**src/rtl/issue_dispatch.sv**
```systemverilog
// Dual-issue dispatch buffer between ID and Issue_EXE: circular FIFO with pairwise hazard check.
// Latency: an entry pushed on edge N can issue combinationally in cycle N+1 (one register stage).
// Backpressure: in_ready is low when fewer than two slots are free; stall_DCache blocks issue but not fill.

package issue_dispatch_pkg;

  // Decoded instruction record exchanged between ID, this buffer and Issue_EXE.
  typedef struct packed {
    logic        o_valid;
    logic [31:0] pc;
    logic        rf_we;
    logic [4:0]  rf_rd;
    logic [4:0]  rf_raddr1;
    logic [4:0]  rf_raddr2;
    logic [2:0]  br_type;
    logic        mem_we;
    logic [3:0]  ldst_type;
  } PC_set;

endpackage

module issue_dispatch
  import issue_dispatch_pkg::*;
#(
  parameter int DEPTH = 8  // must be a power of two, at least 2
) (
  input  logic       clk,
  input  logic       rstn,
  input  PC_set      in_set1,
  input  PC_set      in_set2,
  output logic       in_ready,
  input  logic       flush_BR,
  input  logic       stall_DCache,
  output PC_set      out_set1,
  output PC_set      out_set2,
  output logic [3:0] occupancy
);

  localparam int PW = $clog2(DEPTH);
  localparam int CW = PW + 1;

  typedef logic [PW-1:0] ptr_t;

  ptr_t          head_q;
  ptr_t          tail_q;
  logic [CW-1:0] count_q;
  PC_set         mem_q [DEPTH];

  PC_set         ent_a;
  PC_set         ent_b;
  logic          issue_a;
  logic          issue_b;
  logic          hazard;
  logic          push_en;
  logic          push_a;
  logic          push_b;
  logic [1:0]    n_push;
  logic [1:0]    n_pop;

  // A memory op is a store or any load/store type encoded in the low three bits.
  function automatic logic is_mem(input PC_set s);
    return s.mem_we || (s.ldst_type[2:0] != 3'd0);
  endfunction

  // Readiness is taken from the registered count only, so it never depends on this cycle's pops.
  always_comb begin
    in_ready  = (count_q <= CW'(DEPTH - 2));
    occupancy = 4'(count_q);
  end

  // Head pair is read straight out of the array; head+1 wraps naturally in a power-of-two pointer.
  always_comb begin
    ent_a = mem_q[head_q];
    ent_b = mem_q[head_q + ptr_t'(1)];
  end

  // Pairwise legality: RAW on B's sources, branch in A, two memory ops, or WAW on a real register.
  always_comb begin
    hazard = 1'b0;
    if (ent_a.rf_we && (ent_a.rf_rd != 5'd0) &&
        ((ent_a.rf_rd == ent_b.rf_raddr1) || (ent_a.rf_rd == ent_b.rf_raddr2)))
      hazard = 1'b1;
    if (ent_a.br_type != 3'd0)
      hazard = 1'b1;
    if (is_mem(ent_a) && is_mem(ent_b))
      hazard = 1'b1;
    if (ent_a.rf_we && ent_b.rf_we && (ent_a.rf_rd == ent_b.rf_rd) && (ent_a.rf_rd != 5'd0))
      hazard = 1'b1;
  end

  // Issue decision: flush and stall both suppress issue; B only goes out alongside a legal A.
  always_comb begin
    issue_a = (count_q != '0) && !stall_DCache && !flush_BR;
    issue_b = issue_a && (count_q >= CW'(2)) && !hazard;
    n_pop   = {1'b0, issue_a} + {1'b0, issue_b};
  end

  // Output records carry the stored fields with o_valid replaced by the issue decision.
  always_comb begin
    out_set1         = ent_a;
    out_set1.o_valid = issue_a;
    out_set2         = ent_b;
    out_set2.o_valid = issue_b;
  end

  // Push qualification: both slots must be free and no flush may be pending this cycle.
  always_comb begin
    push_en = in_ready && !flush_BR;
    push_a  = push_en && in_set1.o_valid;
    push_b  = push_en && in_set2.o_valid;
    n_push  = {1'b0, push_a} + {1'b0, push_b};
  end

  // Entry storage: valid inputs are compacted so a lone in_set2 lands at tail.
  always_ff @(posedge clk) begin
    if (push_a)
      mem_q[tail_q] <= in_set1;
    if (push_b)
      mem_q[tail_q + ptr_t'(push_a)] <= in_set2;
  end

  // Pointer and count update; flush empties the buffer and drops any same-cycle push.
  always_ff @(posedge clk or negedge rstn) begin
    if (!rstn) begin
      head_q  <= '0;
      tail_q  <= '0;
      count_q <= '0;
    end else if (flush_BR) begin
      head_q  <= '0;
      tail_q  <= '0;
      count_q <= '0;
    end else begin
      head_q  <= head_q + ptr_t'(n_pop);
      tail_q  <= tail_q + ptr_t'(n_push);
      count_q <= count_q + CW'(n_push) - CW'(n_pop);
    end
  end

endmodule

```
**config.mk**
```make
export PLATFORM = ihp-sg13g2
export DESIGN_NAME = issue_dispatch
export DESIGN_NICKNAME = d
export VERILOG_FILES = /design/src/rtl/issue_dispatch.sv
export SDC_FILE = /design/constraint.sdc
export NUM_CORES = 1
export LEC_CHECK = 0
export ABC_AREA = 1
export BUFFER_PORTS_ARGS = -buffer_cell sg13g2_buf_2
export CAP_MARGIN = 20
export CORE_AREA = 18 18 307 310
export CTS_CLUSTER_DIAMETER = 120
export DETAILED_ROUTE_END_ITERATION = 10
export DIE_AREA = 0 0 325 328
export PLACE_DENSITY = 0.84
export SYNTH_ARGS = -nofsm -noshare
export SYNTH_HDL_FRONTEND = slang
export SYNTH_SLANG_ARGS = --single-unit
```
**constraint.sdc**
```tcl
create_clock -name clk -period 4.25 [get_ports clk]
set_input_delay 0.85 -clock clk [delete_from_list [all_inputs] [get_ports clk]]
set_output_delay 0.85 -clock clk [all_outputs]
set_load 0.03 [all_outputs]
```
=== Word level (Yosys, flattened, before mapping) ===
Memories as Yosys holds them, arrays and structs flattened.
Index checks and enable logic that the tools add are counted.
Widths: inputs -> output; s select.

* Register bits after elaboration: 10
* RAM bits: 456
* Input port bits: 118
* Output and inout port bits: 119
* Logic and storage cells: 52
* Memories kept: 1

* Add/sub/neg operators: 8
* Order comparisons: 2
* Eq/ne operators: 3
* Muxes and demuxes: 11
* Reduce and logical (&&, ||, !) cells: 24

{| class="wikitable"
|+ Memories
! memory !! depth !! width !! read ports !! clocked after Yosys merged registers in !! write ports !! line !! text
|-
| mem_q || 8 || 57 || 2 || 0 || 2 || 47 || <nowiki>PC_set mem_q [DEPTH];</nowiki>
|}

{| class="wikitable"
|+ Operator list
! operator !! count
|-
| $eq 5x5->1 || 3
|-
| $logic_and 1x1->1 || 13
|-
| $reduce_bool 3->1 || 3
|-
| $mux 1 || 8
|-
| $add 3x2->3 || 2
|-
| $mux 3 || 2
|-
| $reduce_bool 5->1 || 1
|-
| $add 1x1->2 || 2
|-
| $add 4x2->4 || 1
|-
| $ge 4x2->1 const B || 1
|-
| $le 4x3->1 const B || 1
|-
| $mux 4 || 1
|-
| $reduce_bool 4->1 || 1
|-
| $sub 4x2->4 || 1
|-
| $add 3x1->3 || 1
|-
| $add 3x1->3 const B || 1
|-
| $logic_not 1->1 || 3
|-
| $logic_or 1x1->1 || 3
|}

=== Logic depth before layout (Yosys ltp) ===
Gate-level depths: netlist of run 1.
An unclocked memory read counts as a cell.

* Word-level depth: 14
* Gate-level depth with buffers: 26
* Depth with buffers taken out: 23

=== Worst setup path before layout of run 1 ===
OpenSTA, ideal clock, no wires.

* Kind: input -> output
* From: input flush_BR
* To: output out_set2[56] (netlist name)
* Data arrival time: 1.624 ns
* Required time: 3.400 ns
* Slack: 1.776 ns
* Stages on the path: 8
* Buffers on the path: 2
* Path through: buf_2 -> nor3_2 -> nand2_1 -> nor3_1 -> nor2b_2 -> nand2_2 -> inv_1 -> buf_1

* Longest elaborated chain between the ends: 4

{| class="wikitable"
|+ Ends and longest elaborated chain
! what !! line !! text
|-
| from (decl) || 32 || <nowiki>input logic flush_BR,</nowiki>
|-
| $logic_not 1->1 || 93 || <nowiki>issue_a = (count_q != '0) && !stall_DCache && !flush_BR;</nowiki>
|-
| $logic_and 1x1->1 || 93 ||
|-
| via issue_a || 51 || <nowiki>logic issue_a;</nowiki>
|-
| $logic_and 1x1->1 (2 in a row) || 94 || <nowiki>issue_b = issue_a && (count_q >= CW'(2)) && !hazard;</nowiki>
|-
| to (decl) || 35 || <nowiki>output PC_set out_set2,</nowiki>
|}

The timed path passes the listed nets, and every way through them passes these cells.

==> run summary, run 1 <==
gpl congestion: 0.572
CTS Root Cell: buf_16
CP arrival: 2840 ps
area grow syn2layout: 15.5%
pins over their fanout limit: 1
Clock Tree Buf Depth: 3
initial DRC count: 3,640
combinational share of power: 28.4%
unrepaired setup endpoints after global routing: no
Worst Setup Path Type: reg -> out
I/O Pins: 237
Core Area: 84,000 sq um
CTS Buf Count: 75
final hold viol count: 0
CP max stage cell: dfrbpq_1
worst relative slew slack: 63.9%
Die Ht: 328 um
# placed instances: 4,076
CP peak stage delay: 370 ps
DR vias/cell: 6.97
commonest non-fill, non-tap cell in the layout: a22oi_1
Final Max Tran Viols: 0
# Post-CTS Setup Buffers: 0
PortBufs: 236
Die Area: 107,000 sq um
clk slew on worst S/H paths: 30 ps
WL Metal2: 60,100 um
PD cells: 320 nW/um^2
ANT cells: 0
startpoint types: flip-flop
type of the worst min-delay path: reg -> reg
Synth top area share: 45.3%
share of cells above drive strength 1: 10.2%
maxcap violations: 0
fmax: 0.271 GHz
CTS resizes: 0
# Taps: 0
clock share of power: 22.9%
Die W: 325 um
CTS tree: built
Final Setup Violations: 0
cts hold-fix bufs: 0
leakage power total: 2.04 uW
hpwl dp: 105,000 um
Post-Syn Area per Cell: 14.6 sq um
initial core utilization: 59.0%
Setup TNS Final: 0 ps
largest net degree at the start of global routing: 17
clock skew: 9.23 ps
Clock Sinks: 458
# nets final: 4,271
Synth Register Bits: 458
commonest cells after routing, fill and taps aside: 674 x a22oi_1, 495 x o21ai_1, 483 x inv_1
Pint: 12,700 uW
non-filler cells, final: 4,158
TritonRoute pass-1 iters: 5
FP Rows: 77
internal reg-to-reg setup slack: 1250 ps
cell breakdown of the critical path: buf_1 > nand2_2 > nand2_2 > nand2_2 > buf_1 > buf_2 > buf_1 > buf_1 > buf_1 > buf_1 > and3_1 > a21oi_1 > buf_2
first-pass GRT wire length: 206,000 um
Crit path required time: 3400 ps
WL Metal3: 62,400 um
actual slew at the worst max-slew pin: 905 ps
post-synth cell types: 37
largest cells by area after synthesis: dfrbpq_1 45%, a22oi_1 15%, o21ai_1 9.1%
filler instances: 4,045
Sw Ratio: 30.6%
Post-DRT Antenna Nets: 0
H-tree Lvls: 4
Metal4 WL: 15,900 um
run status: finished with violations
Cells after Synth: 3,402
Design Power: 18,300 uW
Synth Warn #: 1
vias post-DR: 29,000
antenna violations before repair: 0
maximum fanout along the worst path: 8
grt ovf: 0
Avg WL per Cell: 33.5 um
Tmin final: 3690 ps
most frequent CP cell: buf_1
Yosys top cell by area: dfrbpq_1
fin crit share: 86.8%
P_sw: 5600 uW
worst skew pair latency: 320 ps
DR top layer: Metal5
Critical Path End Type: primary output
sequential share of power: 48.7%
failing checks: max-fanout violations
Mapped Area: 49,500 sq um
maximum VDD drop: 10.7 mV
number of global-route vias before repair: 27,300
DRT Wirelength: 139,000 um
GRT Resource Usage Total: 16.5%
# DRC: 0
Seq/Total Area, Yosys: 45.3%
-- final timing paths --
path | startpoint | end | depth (start not counted)
min in group asynchronous | rstn | occupancy[3] | 1
setup reg to reg | head_q[0] | occupancy[3] | 20
hold reg to reg | mem_q[6][24] | mem_q[6][24] | 2
hold / removal | mem_q[6][24] | mem_q[6][24] | 2
max in group asynchronous | rstn | tail_q[0] | 2
setup / recovery | head_q[0] | out_set2[45] | 13
-- registers in the layout, indices dropped and copies added (netlist names) --
name,count
head_q,3
mem_q,448
occupancy,4
tail_q,3
-- critical path: cells and delay by family (launching register included) --
family | cells | cell delay [ps]
AO/OA/AOI/OAI | 1 | 120
buffers and inverters | 8 | 1430
flip-flops | 1 | 370
AND/OR/NAND/NOR | 4 | 570
-- power groups by stage --
stage	registers, uW	clock network, uW	logic [uW]
after floorplan	8570	0	3620
after global placement	8860	0	4960
after detailed placement	8910	0	5060
after CTS	8880	4170	5120
after global routing	9030	4330	5650
final	8920	4190	5210
-- synthesized netlist by cell type --
| cell type | count |
|---|---|
| or2_1 | 2 |
| dfrbpq_1 | 458 |
| nand3b_1 | 1 |
| a21o_1 | 9 |
| xnor2_1 | 10 |
| a21oi_1 | 74 |
| nand4_1 | 7 |
| inv_8 | 1 |
| a21oi_2 | 5 |
| inv_4 | 1 |
| and3_1 | 19 |
| inv_16 | 2 |
| nor2b_1 | 18 |
| nand2_2 | 40 |
| buf_1 | 265 |
| buf_16 | 10 |
| buf_4 | 35 |
| o21ai_1 | 495 |
| nand2_1 | 230 |
| nor2b_2 | 6 |
| inv_1 | 483 |
| nor3_1 | 15 |
| xor2_1 | 1 |
| a22oi_1 | 674 |
| buf_8 | 45 |
| buf_2 | 48 |
| nor4_1 | 23 |
| tiehi | 1 |
| and2_1 | 9 |
| nor2_1 | 229 |
| nor3_2 | 3 |
| nor2_2 | 19 |
| nand2b_1 | 4 |
| a221oi_1 | 105 |
| inv_2 | 3 |
| nand3_1 | 51 |
| a21o_2 | 1 |
-- through the flow --
| stage | area [sq um] | hold slack [ps] | utilization [%] | setup WS [ps] |
|---|---|---|---|---|
| final | 57200 | 313 | 68.1 | 560 |
| after global routing | 57200 | 326 | 68.1 | 382 |
| after CTS | 57200 | 312 | 68.1 | 594 |
| after detailed placement | 53500 | 305 | 63.7 | 840 |
| after global placement | 53500 | 300 | 63.7 | 1010 |
| after floorplan | 52800 | 286 | - | 1780 |
-- logic make-up after synthesis --
| group | Yosys count | share of synthesized area [%] |
|---|---|---|
| AO/OA/AOI/OAI | 1363 | 28.7 |
| buffers and inverters | 893 | 14.4 |
| AND/OR/NAND/NOR | 676 | 11.3 |
| flip-flops | 458 | 45.3 |
| XOR/XNOR | 11 | 0.322 |
| other | 1 | 0.0147 |
-- area by class of cell --
cell class	count	area [sq um]	share of cell area, %
flip-flops and latches	458	22400	39.2
multi-input cells	2050	20000	34.9
repair buffers	630	5080	8.88
clock buffers	82	3720	6.50
tie cells	448	3250	5.68
inverters	490	2750	4.81
-- metal layers --
metal / vias to the layer above / track usage [%]
Metal1: 13300 / -
Metal2: 13300 / 39.4
Metal3: 2236 / 26.5
Metal4: 109 / 1.51
Metal5: - / 0.0986
(Power assumes the default switching activity.)
==> inputs of run 2 (changes only) <==
==> constraint.sdc (replaced) <==
create_clock -name clk -period 4.65 [get_ports clk]
set_input_delay 0.93 -clock clk [delete_from_list [all_inputs] [get_ports clk]]
set_output_delay 0.93 -clock clk [all_outputs]
set_load 0.03 [all_outputs]
==> run 2 against run 1 <==
  * The flow still finishes with violations (max-fanout violations)
  * Clock skew about the same
  * Cell count about the same
  * Final area about the same
  * Die area unchanged
  * Clock power decreased by 8.4%
  * First-iteration DRC count decreased by 4.7%
  * Flip-flop and latch count unchanged
  * Hold slack improved by 1.3 ps
  * Total power decreased by 8.8%
  * Register-to-register slack improved by 250 ps
  * Via count increased by 0.33%
  * Critical path type unchanged
  * Critical endpoint is now out_set2[34]
==> run summary, run 2 (synthesis results as in run 1) <==
Final Setup Violations: 0 (unchanged)
Die Area: 107,000 sq um (unchanged)
Core Area: 84,000 sq um (unchanged)
Post-DRT Antenna Nets: 0 (unchanged)
hpwl dp: 106,000 um (+0.84%)
unrepaired setup endpoints after global routing: no
leakage power total: 2.03 uW (-0.33%)
# DRC: 0 (unchanged)
PD cells: 292 nW/um^2 (-8.7%)
Final Max Tran Viols: 0 (unchanged)
max reg flops: 448 (unchanged)
Crit path required time: 3720 ps (+320 ps)
CTS resizes: 0 (unchanged)
most frequent CP cell: buf_1
Largest Register: mem_q
final hold viol count: 0 (unchanged)
placed instance area: 53,400 sq um (about the same)
DRT Wirelength: 139,000 um (-0.34%)
GRT Resource Usage Total: 16.5% (-0.067 points)
vias post-DR: 29,100 (+0.33%)
Die Ht: 328 um (unchanged)
PortBufs: 236 (unchanged)
maxcap violations: 0 (unchanged)
startpoint types: flip-flop
Die W: 325 um (unchanged)
commonest cells after routing, fill and taps aside: 674 x a22oi_1, 495 x o21ai_1, 483 x inv_1
grt ovf: 0 (unchanged)
# Post-CTS Setup Buffers: 0 (unchanged)
commonest non-fill, non-tap cell in the layout: a22oi_1
share of cells above drive strength 1: 9.95% (-0.29 points)
FP Rows: 77 (unchanged)
worst relative slew slack: 63.5% (-0.39 points)
cts hold-fix bufs: 0 (unchanged)
number of global-route vias before repair: 27,400 (+0.48%)
initial DRC count: 3,470 (-4.7%)
cell breakdown of the critical path: buf_1 > inv_16 > nor2_2 > buf_1 > buf_1 > buf_1 > buf_1 > buf_1 > buf_1 > buf_1 > a22oi_1 > and3_1 > a21oi_1 > buf_2
I/O Pins: 237 (unchanged)
CP max stage cell: buf_1
clk slew on worst S/H paths: 30 ps (about the same)
Tmin final: 3940 ps
CP peak stage delay: 300 ps (-70 ps)
worst path bufs/invs: 10 (+2)
largest net degree at the start of global routing: 17 (unchanged)
Setup TNS Final: 0 ps (unchanged)
failing checks: max-fanout violations
CTS Buf Count: 75 (unchanged)
# Taps: 0 (unchanged)
ANT cells: 0 (unchanged)
DR vias/cell: 6.99 (+0.31%)
pins over their fanout limit: 1 (unchanged)
area grow syn2layout: 15.4% (about the same)
filler instances: 4,059 (+0.35%)
Critical Path End Type: primary output
delay-heaviest family, CP: buffers and inverters
first-pass GRT wire length: 206,000 um (about the same)
type of the worst min-delay path: reg -> reg
fin area: 57,200 sq um (about the same)
actual slew at the worst max-slew pin: 914 ps (+9.73 ps)
fmax: 0.254 GHz
clock skew: 8.76 ps (-0.472 ps)
maximum VDD drop: 8.37 mV (-22%)
Avg WL per Cell: 33.4 um (-0.36%)
H-tree Lvls: 4 (unchanged)
CTS Root Cell: buf_16
antenna violations before repair: 0 (unchanged)
CP arrival: 3010 ps (+170 ps)
TritonRoute pass-1 iters: 8 (+3)
Worst Setup Path Type: reg -> out
maximum fanout along the worst path: 8 (unchanged)
initial core utilization: 59.0% (unchanged)
run status: finished with violations
fin crit share: 84.8%
Clock Tree Buf Depth: 3 (unchanged)
gpl congestion: 0.554 (-3.1%)
CTS tree: built
# nets final: 4,272 (+0.023%)
Clock Sinks: 458 (unchanged)
worst skew pair latency: 320 ps (about the same)
run 2: changes by cell type in the layout (fill, tap and decap cells not counted):
cell,before,now
buf_1,367,380
buf_2,258,250
buf_4,5,1
run 2: through the flow:
step	total power, uW	utilization (%)	worst slack (ps)	hold slack, ps	instances
floorplan	11100	-	2020	286	3849
global placement	12600	63.6	1260	301	4077
detailed placement	12700	63.6	1170	304	4077
CTS	16600	68.1	742	312	4159
global route	17300	68.1	537	328	4159
finish	16700	68.1	709	314	4159
run 2: path summary, 6_finish.rpt:
path	slack, ps	cells past startpoint	from	to
max	710	14	head_q[1]	out_set2[34]
min	310	2	mem_q[1][24]	mem_q[1][24]
max reg2reg	1500	20	head_q[1]	head_q[2]
min reg2reg	310	2	mem_q[1][24]	mem_q[1][24]
max in group asynchronous	3510	2	rstn	head_q[2]
min in group asynchronous	860	1	rstn	tail_q[0]
run 2: report_power, final:
group	internal, uW	switching, uW
registers	7330	805
clock network	2560	1280
logic	1730	3010
run 2: metal layers:
layer / wire length [um] / up-vias / track usage, %
Metal1: - / 13300 / -
Metal3: 62000 / 2268 / 26.2
Metal2: 60900 / 13400 / 39.7
Metal4: 15200 / 95 / 1.33
Metal5: 758 / - / 0.108
run 2: cell type report:
class | count | area, sq um | area share [%]
Multi-Input combinational cell | 2050 | 20000 | 34.9
Clock buffer | 82 | 3720 | 6.51
Sequential cell | 458 | 22400 | 39.3
Timing Repair Buffer | 631 | 5040 | 8.82
Tie cell | 448 | 3250 | 5.69
Inverter | 490 | 2750 | 4.81
run 2: worst register-to-register path: stages (launching register included):
cell      delay [ps]
dfrbpq_1         240
buf_1            250
nor2_2           220
buf_1            210
buf_1            210
buf_1            210
nand2_1          100
nand3_1           50
nor2_1            50
nor2_2           130
xnor2_1          160
nor2_1           120
nand2_2           90
nand3_1           60
nand2_2           90
nand2_2           80
nand2_2          120
o21ai_1          270
nand2_1          150
o21ai_1          130
a21oi_1           70
==> inputs of run 3 (changes only) <==
==> config.mk (replaced) <==
export PLATFORM = ihp-sg13g2
export DESIGN_NAME = issue_dispatch
export DESIGN_NICKNAME = d
export VERILOG_FILES = /design/src/rtl/issue_dispatch.sv
export SDC_FILE = /design/constraint.sdc
export NUM_CORES = 1
export LEC_CHECK = 0
export ABC_AREA = 0
export BUFFER_PORTS_ARGS = -buffer_cell sg13g2_buf_2
export CAP_MARGIN = 20
export CORE_AREA = 18 18 318 321
export CTS_CLUSTER_DIAMETER = 120
export DETAILED_ROUTE_END_ITERATION = 10
export DIE_AREA = 0 0 336 339
export PLACE_DENSITY = 0.82
export SYNTH_ARGS = -nofsm -noshare
export SYNTH_HDL_FRONTEND = slang
export SYNTH_SLANG_ARGS = --single-unit
==> constraint.sdc (replaced) <==
create_clock -name clk -period 3.4 [get_ports clk]
set_input_delay 0.68 -clock clk [delete_from_list [all_inputs] [get_ports clk]]
set_output_delay 0.68 -clock clk [all_outputs]
set_load 0.03 [all_outputs]
==> run 3 against run 2 <==
  * The run still ends with max-fanout violations unresolved
  * Combinational power grew 51%
  * Utilization fell by 3.6 points
  * First-iteration DRC count down 43%
  * Final area increased by 0.91%
  * Flip-flop and latch count did not move
  * Count of clock-buffer cells in the layout stayed put
  * Cell count fell by 14%
  * Die area is 6.9% higher
==> run summary, run 3 <==
reg2reg end: occupancy[3]
Core Area: 89,400 sq um (+6.5%)
Post-Syn Area per Cell: 17.4 sq um (+19%)
worst relative slew slack: 75.7% (+12 points)
Avg WL per Cell: 36.1 um (+8.1%)
fin crit share: 95.7%
# nets final: 3,671 (-14%)
startpoint types: flip-flop
Primary FF master, synth: dfrbpq_1
maximum fanout along the worst path: 8 (unchanged)
final core utilization: 64.5% (-3.6 points)
Final Setup Violations: 0 (unchanged)
clock share of power: 22.3% (-0.7 points)
share of cells above drive strength 1: 10.0% (+0.051 points)
placed instance area: 53,900 sq um (+0.80%)
Largest Register: mem_q
Clock Tree Buf Depth: 3 (unchanged)
type of the worst min-delay path: reg -> reg
Die Area: 114,000 sq um (+6.9%)
worst skew pair latency: 320 ps (about the same)
RR Startpoint: head_q[1]
initial core utilization: 55.0% (-4.0 points)
cts hold-fix bufs: 0 (unchanged)
largest net degree at the start of global routing: 17 (unchanged)
Final Max Tran Viols: 0 (unchanged)
combinational share of power: 30.5% (+2.1 points)
area grow syn2layout: 17.4%
TritonRoute pass-1 iters: 6 (-2)
I/O Pins: 237 (unchanged)
CP arrival: 2570 ps (-440 ps)
commonest non-fill, non-tap cell in the layout: nand2_1
run status: finished with violations
Hold Path End: mem_q[5][40]
failing checks: max-fanout violations
clk slew on worst S/H paths: 30 ps (about the same)
sequential share of power: 47.3% (-1.4 points)
leakage power total: 2.36 uW (+16%)
most common cell in the netlist: nand2_1
Sw Ratio: 28.2% (-2.3 points)
maximum VDD drop: 11.1 mV (+32%)
GRT Resource Usage Total: 14.2% (-2.3 points)
Worst R2R Path Depth: 13 (-35%)
final hold viol count: 0 (unchanged)
grt ovf: 0 (unchanged)
fin area: 57,700 sq um (+0.91%)
first-pass GRT wire length: 187,000 um (-9.0%)
fmax: 0.307 GHz
clock skew: 8.12 ps (-0.636 ps)
commonest cells after routing, fill and taps aside: 922 x nand2_1, 465 x a22oi_1, 458 x dfrbpq_1
post-synth cell types: 37 (unchanged)
Die Ht: 339 um (+3.4%)
Post-DRT Antenna Nets: 0 (unchanged)
pins over their fanout limit: 1 (unchanged)
ANT cells: 0 (unchanged)
worst hold path stage count: 2 (unchanged)
top cells by count, synth: 922 x nand2_1, 465 x a22oi_1, 458 x dfrbpq_1
unrepaired setup endpoints after global routing: no
DP Worst Slack: 256 ps (-911 ps)
filler instances: 4,295 (+5.8%)
DR vias/cell: 6.86 (-1.8%)
CTS tree: built
Crit path required time: 2720 ps (-1000 ps)
# DRC: 0 (unchanged)
final setup margin: 148 ps (-561 ps)
Cells after Synth: 2,830 (-17%)
CTS Root Cell: buf_16
# Taps: 0 (unchanged)
DRT Wirelength: 128,000 um (-7.6%)
Critical Path End Type: primary output
PD cells: 407 nW/um^2 (+39%)
largest cells by area after synthesis: dfrbpq_1 46%, nand2_1 14%, a22oi_1 10%
vias post-DR: 24,400 (-16%)
internal reg-to-reg setup slack: 640 ps (-860 ps)
maxcap violations: 0 (unchanged)
Mapped Area: 49,200 sq um (-0.78%)
CTS Buf Count: 75 (unchanged)
Seq/Total Area, Yosys: 45.7% (+0.35 points)
Design Power: 23,500 uW (+41%)
initial DRC count: 1,979 (-43%)
Synth top area share: 45.7% (+0.35 points)
Pint: 16,900 uW (+45%)
Synth Warn #: 1 (unchanged)
FP Rows: 79 (+2.6%)
Tmin final: 3250 ps
Die W: 336 um (+3.4%)
PortBufs: 236 (unchanged)
gpl congestion: 0.548 (-1.1%)
actual slew at the worst max-slew pin: 610 ps (-305 ps)
hpwl dp: 96,800 um (-8.7%)
number of global-route vias before repair: 23,600 (-14%)
max reg flops: 448 (unchanged)
H-tree Lvls: 4 (unchanged)
P_sw: 6620 uW (+30%)
Clock Sinks: 458 (unchanged)
Yosys top cell by area: dfrbpq_1
Setup TNS Final: 0 ps (unchanged)
Worst Setup Path Type: reg -> out
Hold Path Origin: mem_q[5][40]
antenna violations before repair: 0 (unchanged)
Synth Register Bits: 458 (unchanged)
[run 3: cell types whose count changed after synthesis, sizes merged, moves of 22 or more]
cell    delta
inv      -470
a22oi    -209
buf       -42
a221oi    -96
mux4     +124
o21ai    -474
nand3     -38
nor2     -211
a21oi     -63
nor4      -22
nand2    +654
mux2     +268
[run 3: area by class of cell]
class,instances,area (sq um),share of cell area [%]
inverters,20,111,0.192
tie cells,448,3250,5.64
clock buffers,82,3720,6.45
repair buffers,560,4580,7.95
flip-flops and latches,458,22400,38.9
multi-input cells,1990,23600,40.9
[run 3: power by group through the flow]
stage | clock network [uW] | logic, uW | registers, uW
final | 5240 | 7160 | 11100
after global routing | 5430 | 7650 | 11200
after CTS | 5220 | 7080 | 11100
after detailed placement | 0 | 7020 | 11100
after global placement | 0 | 6870 | 11100
after floorplan | 0 | 5170 | 10700
[run 3: what timing repair did]
item                                    in CTS  in global routing
gates resized for setup                      0                  6
endpoints found under the setup margin       1                 17
setup buffers                                2                  7
hold endpoints to repair                     0                  0
pin swaps                                    2                  4
[run 3: kinds of logic after synthesis]
kind of cell              synth area share, %
buffers and inverters                    6.37
AOI/OAI and AO/OA                        11.4
DFF                                      45.7
xor gates and xnor gates                 1.03
and+or+nand+nor                          16.1
muxes                                    19.5
other                                  0.0148
[run 3: layer usage]
layer   track usage (%)  vias up  wire (um)
Metal2             34.0    11500      59900
Metal3             22.6     1381      57300
Metal5           0.0331        -        404
Metal1                -    11500          -
Metal4             1.09       51      10900
[run 3: critical path, stage by stage (launching register included)]
cell	delay [ps]
dfrbpq_1	290
buf_8	150
buf_1	290
buf_1	250
buf_1	230
buf_1	250
buf_1	240
mux2_1	220
mux4_1	200
buf_2	120
[run 3: stage by stage]
| stage | hold slack [ps] | std cells |
|---|---|---|
| 6_report | 285 | 3558 |
| 5_1_grt | 294 | 3558 |
| 3_5_place_dp | 278 | 3467 |
| 4_1_cts | 285 | 3551 |
| 2_1_floorplan | 264 | 3277 |
| 3_3_place_gp | 274 | 3467 |
[run 3: worst max-delay path by stage]
stage / startpoint / endpoint / cells past startpoint
floorplan: head_q[1] / out_set2[56] / 12
global placement: head_q[0] / out_set2[56] / 9
detailed placement: head_q[0] / out_set2[56] / 9
CTS: head_q[1] / out_set2[56] / 11
global route: head_q[1] / out_set2[32] / 9
finish: head_q[1] / out_set2[32] / 9
